[config.mk]
export PLATFORM = asap7
export DESIGN_NAME = comp_serial_ctrl
export DESIGN_NICKNAME = d
export VERILOG_FILES = /design/src/rtl/comp_serial_ctrl_pkg.sv /design/src/rtl/comp_celda.sv /design/src/rtl/comp_serial_ctrl.sv
export SDC_FILE = /design/constraint.sdc
export NUM_CORES = 1
export LEC_CHECK = 0
export BUFFER_PORTS_ARGS = -buffer_cell BUFx2_ASAP7_75t_R
export CAP_MARGIN = 20
export CORE_AREA = 1.5 1.5 6.4 6.6
export CORNER = TC
export DETAILED_ROUTE_END_ITERATION = 6
export DIE_AREA = 0 0 7.9 8.1
export PLACE_DENSITY_LB_ADDON = 0.1
export SLEW_MARGIN = 20
export SYNTH_ARGS = -nofsm -noshare
export SYNTH_HDL_FRONTEND = slang
export SYNTH_SLANG_ARGS = --single-unit
[constraint.sdc]
# times in ps, capacitances in fF
create_clock -name clk -period 530 [get_ports clk]
set_input_delay 106 -clock clk [delete_from_list [all_inputs] [get_ports clk]]
set_output_delay 106 -clock clk [all_outputs]
set_load 2 [all_outputs]
[src/rtl/comp_serial_ctrl_pkg.sv]
// Shared encodings for the bit-serial A<=B comparator: relation codes and FSM states.
// The relation codes are also used by the combinational cell.
package comp_serial_ctrl_pkg;

    typedef enum logic [1:0] {
        REL_EQ = 2'b00,
        REL_GT = 2'b01,
        REL_LT = 2'b10
    } rel_t;

    typedef enum logic [1:0] {
        ST_IDLE = 2'b00,
        ST_RUN  = 2'b01,
        ST_DONE = 2'b10
    } state_t;

endpackage

[src/rtl/comp_celda.sv]
// Combinational comparator cell, MSB-first: the first differing bit decides the relation.
// Reusable as one stage of the parallel comparator network.
module comp_celda
    import comp_serial_ctrl_pkg::*;
(
    input  logic [1:0] rel_in,
    input  logic       a,
    input  logic       b,
    output logic [1:0] rel_out
);

    always_comb begin
        rel_out = rel_in;
        if (rel_in == REL_EQ) begin
            if (a && !b) begin
                rel_out = REL_GT;
            end else if (!a && b) begin
                rel_out = REL_LT;
            end else begin
                rel_out = REL_EQ;
            end
        end
    end

endmodule

[src/rtl/comp_serial_ctrl.sv]
// Bit-serial A<=B comparator: latches A/B on start and feeds one bit per clock to comp_celda.
// Optional COMP_EARLY_EXIT_EN finishes as soon as the first differing bit has been seen.
module comp_serial_ctrl
    import comp_serial_ctrl_pkg::*;
#(
    parameter int N = 3
) (
    input  logic         clk,
    input  logic         rst,
    input  logic         start,
    input  logic [N-1:0] A,
    input  logic [N-1:0] B,
    output logic         busy,
    output logic         done,
    output logic         Zout,
    output logic [1:0]   dbg_state
);

    localparam int CNT_W = $clog2(N) + 1;
    localparam logic [CNT_W-1:0] CNT_LAST = CNT_W'(N - 1);

    state_t           state_q, state_d;
    logic [N-1:0]     sa_q, sa_d;
    logic [N-1:0]     sb_q, sb_d;
    logic [CNT_W-1:0] cnt_q, cnt_d;
    logic [1:0]       rel_q, rel_d;
    logic             busy_q, busy_d;
    logic             done_q, done_d;
    logic             zout_q, zout_d;
    logic [1:0]       rel_next;
    logic             finish;

    comp_celda u_cell (
        .rel_in  (rel_q),
        .a       (sa_q[N-1]),
        .b       (sb_q[N-1]),
        .rel_out (rel_next)
    );

    // A decided relation can never change again, so early exit only skips redundant bits.
`ifdef COMP_EARLY_EXIT_EN
    assign finish = (cnt_q == CNT_LAST) || (rel_next != REL_EQ);
`else
    assign finish = (cnt_q == CNT_LAST);
`endif

    always_comb begin
        state_d = state_q;
        sa_d    = sa_q;
        sb_d    = sb_q;
        cnt_d   = cnt_q;
        rel_d   = rel_q;
        zout_d  = zout_q;
        case (state_q)
            ST_IDLE: begin
                if (start) begin
                    sa_d    = A;
                    sb_d    = B;
                    rel_d   = REL_EQ;
                    cnt_d   = '0;
                    state_d = ST_RUN;
                end
            end
            ST_RUN: begin
                rel_d = rel_next;
                sa_d  = sa_q << 1;
                sb_d  = sb_q << 1;
                cnt_d = cnt_q + CNT_W'(1);
                if (finish) begin
                    zout_d  = (rel_next != REL_GT);
                    state_d = ST_DONE;
                end
            end
            ST_DONE: begin
                state_d = ST_IDLE;
            end
            default: begin
                state_d = ST_IDLE;
            end
        endcase
        // Status outputs are registered from the next state so they line up with state_q.
        busy_d = (state_d != ST_IDLE);
        done_d = (state_d == ST_DONE);
    end

    always_ff @(posedge clk) begin
        if (rst) begin
            state_q <= ST_IDLE;
            sa_q    <= '0;
            sb_q    <= '0;
            cnt_q   <= '0;
            rel_q   <= REL_EQ;
            busy_q  <= 1'b0;
            done_q  <= 1'b0;
            zout_q  <= 1'b0;
        end else begin
            state_q <= state_d;
            sa_q    <= sa_d;
            sb_q    <= sb_d;
            cnt_q   <= cnt_d;
            rel_q   <= rel_d;
            busy_q  <= busy_d;
            done_q  <= done_d;
            zout_q  <= zout_d;
        end
    end

    assign busy      = busy_q;
    assign done      = done_q;
    assign Zout      = zout_q;
    assign dbg_state = state_q;

endmodule

Yosys cells after proc, flatten, opt, wreduce, memory -nomap -nowiden
Index checks and enable logic that the tools add are counted.

$add $sub $neg: 1. Equality and inequality tests: 5. Multiplexer cells: 14. Reduce and logical (&&, ||, !) cells: 10.

Operators with widths (count): $pmux 3 s2 (3); $mux 2 (6); $mux 3 (3); $pmux 2 s2 (2); $logic_not 2->1 (2); $reduce_and 2->1 (2); $reduce_bool 2->1 (2); $add 3x1->3 const B (1); $eq 3x2->1 const B (1); $eq 2x1->1 const B (1); $eq 2x2->1 const B (1); $logic_and 1x1->1 (2); $logic_not 1->1 (2); $ne 2x1->1 const B (1); $ne 2x2->1 const B (1).

Flip-flop bits (word level): 16. Logic and storage cells: 38.

Longest topological paths before layout
Gate-level depths: netlist (run 1).

Word-level depth: 6. Mapped depth: 6. Gate-level depth less buffers: 4.

Hierarchy
Synthesis (run 1) repeated with hierarchy kept, for this count alone.

Cell total of the unflattened synthesis: 86. Area, all modules: 10.673 um^2.

By module, submodules not included: comp_serial_ctrl (times used 1, cells each 82, area each 10.293 um^2); comp_celda (times used 1, cells each 4, area each 0.379 um^2).

Worst setup path before layout (run 1)
Ideal clock, no wire load.

Path type: input port to flip-flop. From: input rst. To: register zout_q, in the netlist Zout. Setup time: 17.0 ps. Arrival time: 213.0 ps. Data required time: 513.0 ps. Setup slack: 300.0 ps. Stages: 5. Buffers on the path: 1. Path through: BUFx12f -> INVx8 -> AND3x4 -> AND4x2 -> AO21x2.

RTL lines: start: declaration (RTL line comp_serial_ctrl.sv:9) `input logic rst,`; end signal: assignment (RTL line comp_serial_ctrl.sv:104) `zout_q <= zout_d;`; end: declaration (RTL line comp_serial_ctrl.sv:29) `logic zout_q, zout_d;`.

Worst setup path in the final report (run 1)
From: register state_q[0], in the netlist dbg_state[0]. To: output dbg_state[0].

RTL lines: start: declaration (RTL line comp_serial_ctrl.sv:22) `state_t state_q, state_d;`; start signal: assignment (RTL line comp_serial_ctrl.sv:97) `state_q <= state_d;`; end: declaration (RTL line comp_serial_ctrl.sv:16) `output logic [1:0] dbg_state`.

No word-level cell between the ends.

==> flow_metrics.py, run 1 <==
metrics = {
    "floorplanning": {
        "coreArea_um2": 23.62,
        "die_w_um": 7.900,
        "rows": 18,
        "num_io_pins": 14,
        "initial_core_util": 0.4710,
        "dieHeight_um": 8.100,
        "die_area_um2": 63.99,
    },
    "route": {
        "wl_m4_um": 20,
        "routed_wl_um": 178,
        "dr.pass1.iters": 4,
        "ant_nets": 0,
        "route.detailed.drc": 0,
        "wl_per_cell_um": 1.380,
        "drt_iter0_markers": 42,
        "vias": 737,
        "viasPerCell": 5.713,
        "wl_m2_um": 77,
        "wl_m3_um": 72,
    },
    "worst_setup_path": {
        "path_class": "reg2out",
        "end_kind": "output port",
        "cp_max_fo": 8,
        "cp.arrival_ps": 185,
        "worst_ep_required_time_ps": 424,
        "startpoint_type": "flip-flop",
        "r2r_setup_slack_ps": 304,
    },
    "power_and_ir_drop": {
        "pwr_density_cell_nw_per_um2": 5308,
        "vdd_drop_max_v": 0.001532,
        "p_leak_nw": 10.16,
    },
    "global_routing": {
        "grt.overflow.total": 0,
        "grt_pass1_vias": 681,
        "grt_use_total": 0.03858,
        "grt_max_degree": 10,
        "grt_pass1_wl_um": 310,
    },
    "placed_design": {
        "place_congestion": 0.5028,
        "dp_hpwl_um": 140,
        "numPortBuffers": 13,
    },
    "clock_network": {
        "cts.clk_slew.worst_paths_ps": 27,
        "worstSkewPairLatency_ps": 43,
        "cts_buffer_depth": 2,
        "cts.sinks": 15,
        "cts_resized": 0,
        "cts_tree": "built",
        "numCtsBuffers": 3,
        "cts_setup_buffers": 0,
        "hold_buffers": 0,
        "clock-root-buffer": "BUFx2",
        "htree_levels": 1,
    },
    "sta": {
        "setup_tns_ps": 0,
        "rsz0062_at_grt": "false",
        "slew_violations": 0,
        "min_period_ps": 290.8,
        "tightest_slew_ps": 102.7,
        "clock.fmax_mhz": 3439,
        "slew-limit-headroom": 0.6790,
        "hold_violations": 0,
        "skew_ps": 3.384,
        "fin_crit_sh": 0.5487,
        "setup_viol": 0,
    },
    "synthesis": {
        "syn_avg_cell_area_um2": 0.1373,
        "synth_flop_cell": "DFFHQNx1",
        "synth_area_um2": 11.13,
        "synth_top_area_frac": 0.3932,
        "synth_commonest_cells": "DFFHQNx1 (15), INVx1 (12), AND2x2 (6), AO21x1 (6)",
        "synth_nets": 90,
        "synth_area_leaders": "DFFHQNx1 (39%), AOI221x1 (5.5%), AND2x2 (4.7%)",
        "synthCells": 81,
        "seq_area_frac_synth": 0.3932,
        "synth_cell_type_count": 28,
        "synth_most_common_cell": "DFFHQNx1",
        "synth_area_leader_cell": "DFFHQNx1",
        "postSynth.asyncResetShare": 0,
        "yosysWarningCount": 1,
        "ys_ff_latch": 15,
    },
    "outcome": {
        "status": "completed",
    },
    "run": {
        "maxCapViolations": 0,
    },
    "hold_path": {
        "hold_path_class": "reg2reg",
    },
    "cells_and_area": {
        "area_delta_synth_final_pct": 14.15,
        "final_util": 0.5377,
        "fillers": 120,
        "diodes": 0,
        "nets": 103,
        "layout-drive-gt1-share": 0.4194,
    },
}
==> path summary, 6_finish.rpt <==
kind | start | endpoint | cells after the start
worst max-delay path | dbg_state[0] | dbg_state[0] | 2
worst min-delay path | sa_q[1] | sa_q[1] | 1
worst max register to register | dbg_state[0] | Zout | 4
worst min register to register | sa_q[1] | sa_q[1] | 1
==> kinds of logic (layout without fill, tap and decap cells) <==
logic type,count (synthesis),in the layout,synth area share
AOI/OAI and AO/OA,26,26,0.2883
DFF,15,15,0.3932
buffers and inverters,20,32,0.1468
and+or+nand+nor,20,20,0.1717
==> final cells by class <==
cell class                 instances  area, um^2  area share
timing repair buffer              13      0.9477     0.07463
sequential                        15       4.374      0.3444
inverter                          15      0.9185     0.07233
multi-input combinational         46       5.118      0.4030
clock buffer                       4      0.2916     0.02296
tap                               36       1.050     0.08266
==> placed cells by master (no fill, tap or decap) <==
cell type	netlist	routed
AND2x2	6	6
AOI211x1	1	1
OAI21x1	1	1
AO221x2	1	1
INVx5	1	1
AOI21x1	1	1
AND4x2	1	1
INVx1	12	12
AND3x4	1	1
INVx8	2	2
AO21x2	1	1
AO33x2	1	1
OA22x2	1	1
OA211x2	2	2
AO21x1	6	6
NAND2x1	5	5
AO32x1	2	2
OR4x1	1	1
AO22x1	1	1
AOI221x1	3	3
BUFx2	1	17
OR3x1	4	4
DFFHQNx1	15	15
OA21x2	5	5
AND3x1	2	2
==> flip-flops by register name, summed over array words and instances (netlist names) <==
name / cells
done: 1
sb_q: 3
busy: 1
Zout: 1
sa_q: 3
cnt_q: 3
dbg_state: 1
rel_q: 2
==> worst max-delay path: stages (launching register included) <==
cell,delay [ps]
DFFHQNx1,97
INVx8,17
BUFx2,26
==> where the power goes <==
part,switching (mW),internal [mW]
combinational,0.00566,0.00601
sequential,0.00207,0.0356
clock,0.0104,0.00768
==> stage by stage <==
step / instance area [um^2] / std cells / setup WS (ps) / hold slack (ps) / power (mW)
6_report: 12.70 / 129 / 239.2 / 60.57 / 0.06741
5_1_grt: 12.70 / 129 / 232.6 / 63.91 / 0.06965
3_3_place_gp: 12.41 / 125 / 271.2 / 61.24 / 0.05079
2_1_floorplan: 11.12 / 81 / 300.0 / 56.98 / 0.04936
4_1_cts: 12.70 / 129 / 239.2 / 60.86 / 0.06780
3_5_place_dp: 12.41 / 125 / 270.6 / 60.73 / 0.05078
==> layer usage <==
layer	vias up	track usage	part of all wire
M3	42	0.05574	0.40
M1	303	-	-
M2	382	0.09893	0.43
M7	-	0	0
M5	0	0.01922	0.045
M6	0	0	0
M4	10	0.02067	0.11
(Power assumes the default switching activity.)
==> run 2, diff against run 1 <==
ABC_AREA = 1   (was unset)
CORE_AREA = 1.5 1.5 6.5 6.7   (was 1.5 1.5 6.4 6.6)
DIE_AREA = 0 0 8 8.2   (was 0 0 7.9 8.1)
clock period = 230 ps   (was 530 ps; I/O delays follow)
==> flow_metrics.py, run 2 <==
metrics = {
    "cells_and_area": {
        "final_common_cell": "BUFx2",
        "layout-drive-gt1-share": 0.3303,
        "nets": 119,
        "area_delta_synth_final_pct": 22.04,
        "diodes": 0,
        "reg.largest.list": "cnt_q: 3 flops, sa_q: 3 flops, sb_q: 3 flops",
        "final_cell_mix": "BUFx2 (17), DFFHQNx1 (15), INVx1 (14)",
        "final_util": 0.5719,
        "fillers": 144,
    },
    "worst_setup_path": {
        "cp_max_fo": 4,
        "path_buf_inv": 2,
        "worst_ep_required_time_ps": 184,
        "path_class": "reg2out",
        "max_stage_delay_ps": 69,
        "end_kind": "output port",
        "crit_chain": "INVx1 -> BUFx2",
        "critPathTopFamily": "flip-flops",
        "startpoint_type": "flip-flop",
        "r2r_setup_slack_ps": 25,
        "cp_slowest_cell": "DFFHQNx1",
        "cp.arrival_ps": 169,
    },
    "synthesis": {
        "synth_most_common_cell": "DFFHQNx1",
        "synth_cell_type_count": 19,
        "synth_area_um2": 11.31,
        "synth_commonest_cells": "DFFHQNx1 (15), INVx1 (14), OAI21x1 (11), NAND2x1 (9), NOR2x1 (8)",
        "seq_area_frac_synth": 0.3866,
        "postSynth.asyncResetShare": 0,
        "synth_flop_cell": "DFFHQNx1",
        "yosysWarningCount": 1,
        "synth_top_area_frac": 0.3866,
        "synth_area_leaders": "DFFHQNx1 (39%), OAI21x1 (11%), AOI21x1 (7.2%)",
        "synth_nets": 99,
        "syn_avg_cell_area_um2": 0.1257,
        "synth_area_leader_cell": "DFFHQNx1",
        "ys_ff_latch": 15,
        "synthCells": 90,
    },
    "hold_path": {
        "hold_path_class": "in2reg",
    },
    "power_and_ir_drop": {
        "clock_power_share": 0.266,
        "combPwrFrac": 0.204,
        "switchingPower_mw": 0.04679,
        "p_leak_nw": 11.06,
        "power.internal_mw": 0.1128,
        "swShare": 0.2932,
        "vdd_drop_max_v": 0.004600,
        "p_total_mw": 0.1596,
        "pwr_density_cell_nw_per_um2": 11560,
        "pwr-share-seq": 0.530,
    },
    "global_routing": {
        "grt_use_total": 0.03919,
        "grt_pass1_vias": 749,
        "grt_pass1_wl_um": 328,
        "grt.overflow.total": 0,
        "grt_max_degree": 11,
    },
    "clock_network": {
        "clock-root-buffer": "BUFx2",
        "hold_buffers": 0,
        "worstSkewPairLatency_ps": 43,
        "numCtsBuffers": 3,
        "cts_buffer_depth": 2,
        "cts.sinks": 15,
        "cts_tree": "built",
        "cts_resized": 0,
        "cts_setup_buffers": 0,
        "htree_levels": 1,
        "cts.clk_slew.worst_paths_ps": 27,
    },
    "floorplanning": {
        "dieHeight_um": 8.200,
        "die_w_um": 8,
        "rows": 18,
        "num_io_pins": 14,
        "initial_core_util": 0.4686,
        "coreArea_um2": 24.14,
        "die_area_um2": 65.60,
    },
    "outcome": {
        "status": "completed",
    },
    "route": {
        "dr.pass1.iters": 2,
        "ant_nets": 0,
        "vias": 746,
        "drt_iter0_markers": 3,
        "viasPerCell": 5.145,
        "wl_per_cell_um": 1.317,
        "routed_wl_um": 191,
        "route.detailed.drc": 0,
    },
    "sta": {
        "slew_violations": 0,
        "skew_ps": 2.989,
        "fin_crit_sh": 0.9361,
        "min_period_ps": 215.3,
        "clock.fmax_mhz": 4645,
        "hold_violations": 0,
        "rsz0062_at_grt": "false",
        "tightest_slew_ps": 99.18,
        "setup_tns_ps": 0,
        "setup_viol": 0,
        "slew-limit-headroom": 0.6901,
    },
    "placed_design": {
        "numPortBuffers": 13,
        "place_congestion": 0.4798,
        "dp_hpwl_um": 156,
    },
    "run": {
        "maxCapViolations": 0,
    },
}
-- run 2: metal layers --
layer | GRT usage | wire (um) | vias up
M1 | - | - | 322
M2 | 0.08110 | 78 | 380
M3 | 0.07406 | 88 | 33
M4 | 0.01816 | 15 | 11
M5 | 0.01890 | 9 | 0
M6 | 0 | 0 | 0
M7 | 0 | 0 | -
-- run 2: metrics by stage --
stage / cells / hold WS [ps] / worst slack [ps] / instance area, um^2
after global routing: 145 / 20.01 / 6.915 / 13.81
after CTS: 144 / 20.97 / 5.201 / 13.72
after detailed placement: 140 / 68.62 / 31.63 / 13.43
after floorplan: 90 / 54.92 / 18.06 / 11.31
final: 145 / 20.41 / 14.69 / 13.81
after global placement: 140 / 70.49 / 34.86 / 13.43
-- run 2: power groups by stage --
stage	Combinational [mW]	Clock, mW	Sequential, mW
after floorplan	0.0253	0	0.0878
after global placement	0.0325	0	0.0878
after detailed placement	0.0327	0	0.0878
after CTS	0.0328	0.0423	0.0847
after global routing	0.0343	0.0451	0.0849
final	0.0325	0.0425	0.0846
-- run 2: logic make-up (layout without fill, tap and decap cells) --
kind of cell / Yosys count / count (layout) / share of synthesized area
flip-flops: 15 / 15 / 0.3866
AND/OR/NAND/NOR: 32 / 32 / 0.2809
AO/OA/AOI/OAI: 24 / 24 / 0.2397
buffers and inverters: 18 / 37 / 0.07861
XOR/XNOR: 1 / 1 / 0.01418
-- run 2: path summary, 6_finish.rpt --
| check | start | end | depth (start not counted) |
|---|---|---|---|
| setup / recovery | done | dbg_state[1] | 2 |
| hold / removal | rst | rel_q[0] | 2 |
| setup reg to reg | done | dbg_state[0] | 5 |
| hold reg to reg | sb_q[0] | sb_q[1] | 2 |
-- run 2: layout make-up --
cell class	count	area, um^2	share of cell area
clock buffers	4	0.2916	0.02112
inverters	16	0.7436	0.05385
flip-flops and latches	15	4.374	0.3168
repair buffers	17	1.298	0.09398
multi-input cells	57	6.051	0.4382
well taps	36	1.050	0.07603
-- run 2: worst reg2reg max path, delay by kind of cell (launching register included) --
family / cells / stage delay [ps]
AND/OR/NAND/NOR: 4 / 96
flip-flops: 1 / 71
buffers and inverters: 1 / 28
==> run 3, diff against run 2 <==
ABC_AREA = unset   (was 1)
CORE_AREA = 1.5 1.5 6.4 6.6   (was 1.5 1.5 6.5 6.7)
DIE_AREA = 0 0 7.9 8.1   (was 0 0 8 8.2)
PLACE_DENSITY = 0.82   (was unset)
PLACE_DENSITY_LB_ADDON = unset   (was 0.1)
SKIP_LAST_GASP = 1   (was unset)
==> flow_metrics.py, run 3 (same netlist as run 1, synthesis figures left out) <==
metrics = {
    "power_and_ir_drop": {
        "pwr_density_cell_nw_per_um2": 13130,
        "p_leak_nw": 10.78,
        "vdd_drop_max_v": 0.004621,
    },
    "worst_setup_path": {
        "end_kind": "output port",
        "r2r_cells": 4,
        "cp.arrival_ps": 173,
        "crit_chain": "INVx5 -> BUFx2",
        "max_stage_delay_ps": 85,
        "cp_slowest_cell": "DFFHQNx2",
        "worst_ep_required_time_ps": 184,
        "cp_max_fo": 8,
        "startpoint_type": "flip-flop",
        "path_class": "reg2out",
    },
    "clock_network": {
        "cts_tree": "built",
        "cts.sinks": 15,
        "hold_buffers": 0,
        "numCtsBuffers": 3,
        "cts_resized": 0,
        "cts.clk_slew.worst_paths_ps": 28,
        "clock-root-buffer": "BUFx2",
        "htree_levels": 1,
        "worstSkewPairLatency_ps": 44,
        "cts_setup_buffers": 0,
        "cts_buffer_depth": 2,
    },
    "placed_design": {
        "dp_slack_ps": 16.50,
        "dp_hpwl_um": 146.2,
        "place_congestion": 0.4864,
        "numPortBuffers": 13,
    },
    "sta": {
        "slew-limit-headroom": 0.7644,
        "setup_tns_ps": 0,
        "clock.fmax_mhz": 4576,
        "slew_violations": 0,
        "hold_violations": 0,
        "fin_crit_sh": 0.9502,
        "tightest_slew_ps": 75.38,
        "min_period_ps": 218.6,
        "skew_ps": 3.651,
        "rsz0062_at_grt": "false",
        "setup_viol": 0,
        "finalWorstSetupSlack_ps": 11.45,
    },
    "cells_and_area": {
        "regArea_um2": 4.389,
        "multi_input_area_um2": 5.118,
        "area_delta_synth_final_pct": 17.82,
        "final_common_cell": "BUFx2",
        "nets": 106,
        "reg.largest.list": "cnt_q: 3 flops, sa_q: 3 flops, sb_q: 3 flops",
        "diodes": 0,
        "fillers": 123,
        "layout-drive-gt1-share": 0.4479,
        "final_cell_mix": "BUFx2 (16), DFFHQNx1 (14), INVx1 (12)",
    },
    "global_routing": {
        "grt_pass1_wl_um": 306,
        "grt_use_total": 0.03778,
        "grt_max_degree": 10,
        "grt.overflow.total": 0,
        "grt_pass1_vias": 708,
    },
    "route": {
        "dr.pass1.iters": 2,
        "drt_iter0_markers": 30,
        "wl_per_cell_um": 1.402,
        "ant_nets": 0,
        "routed_wl_um": 185,
        "route.detailed.drc": 0,
        "viasPerCell": 5.773,
        "vias": 762,
    },
    "hold_path": {
        "min_path_cells": 3,
        "hold_path_class": "in2reg",
    },
    "run": {
        "maxCapViolations": 0,
    },
    "floorplanning": {
        "initial_core_util": 0.4710,
        "dieHeight_um": 8.100,
        "num_io_pins": 14,
        "die_area_um2": 63.99,
        "die_w_um": 7.900,
        "coreArea_um2": 23.62,
        "rows": 18,
    },
    "outcome": {
        "status": "completed",
    },
}
## run 3: changes by cell type in the layout (fill, tap and decap cells not counted), sizes merged, moves of 3 or more
cell and change:
OAI21 -10, NOR2 -8, AO21 +7, AOI21 -6
NAND2 -6, AND2 +3, AOI221 +3
## run 3: layer usage
metal	vias to the layer above	wire (um)	part of all wire	GRT usage
M1	309	-	-	-
M2	395	71	0.38	0.08269
M3	47	81	0.44	0.06391
M4	11	16	0.086	0.01333
M5	0	14	0.076	0.02819
M6	0	0	0	0
M7	-	0	0	0
## run 3: worst paths after layout
path	startpoint	end	slack [ps]
worst max-delay path	done	dbg_state[1]	11
worst min register to register	sa_q[1]	sa_q[1]	61
worst min-delay path	B[2]	sb_q[2]	29
worst max register to register	dbg_state[0]	sb_q[1]	23
## run 3: metrics by stage
step	instances	utilization	area (um^2)	hold slack [ps]	power, mW
3_3_place_gp	128	0.5364	12.67	60.43	0.1181
6_report	132	0.5549	13.11	28.74	0.1721
3_5_place_dp	128	0.5364	12.67	60.53	0.1184
2_1_floorplan	81	-	11.12	56.98	0.1137
5_1_grt	132	0.5549	13.11	28.41	0.1768
4_1_cts	132	0.5543	13.09	27.34	0.1730
## run 3: layout make-up
class	instances	share of cell area
well taps	36	0.08009
clock buffers	4	0.03226
repair buffers	16	0.09232
multi-input cells	46	0.3904
flip-flops and latches	15	0.3348
inverters	15	0.07008
## run 3: critical path: cells and delay by family (launching register included)
family / cells / cell delay (ps)
DFF: 1 / 85
buffers and inverters: 2 / 42
## run 3: power by group
part | internal [mW] | switching [mW]
sequential | 0.0820 | 0.00408
combinational | 0.0150 | 0.0142
clock | 0.0316 | 0.0252
total | 0.129 | 0.0435
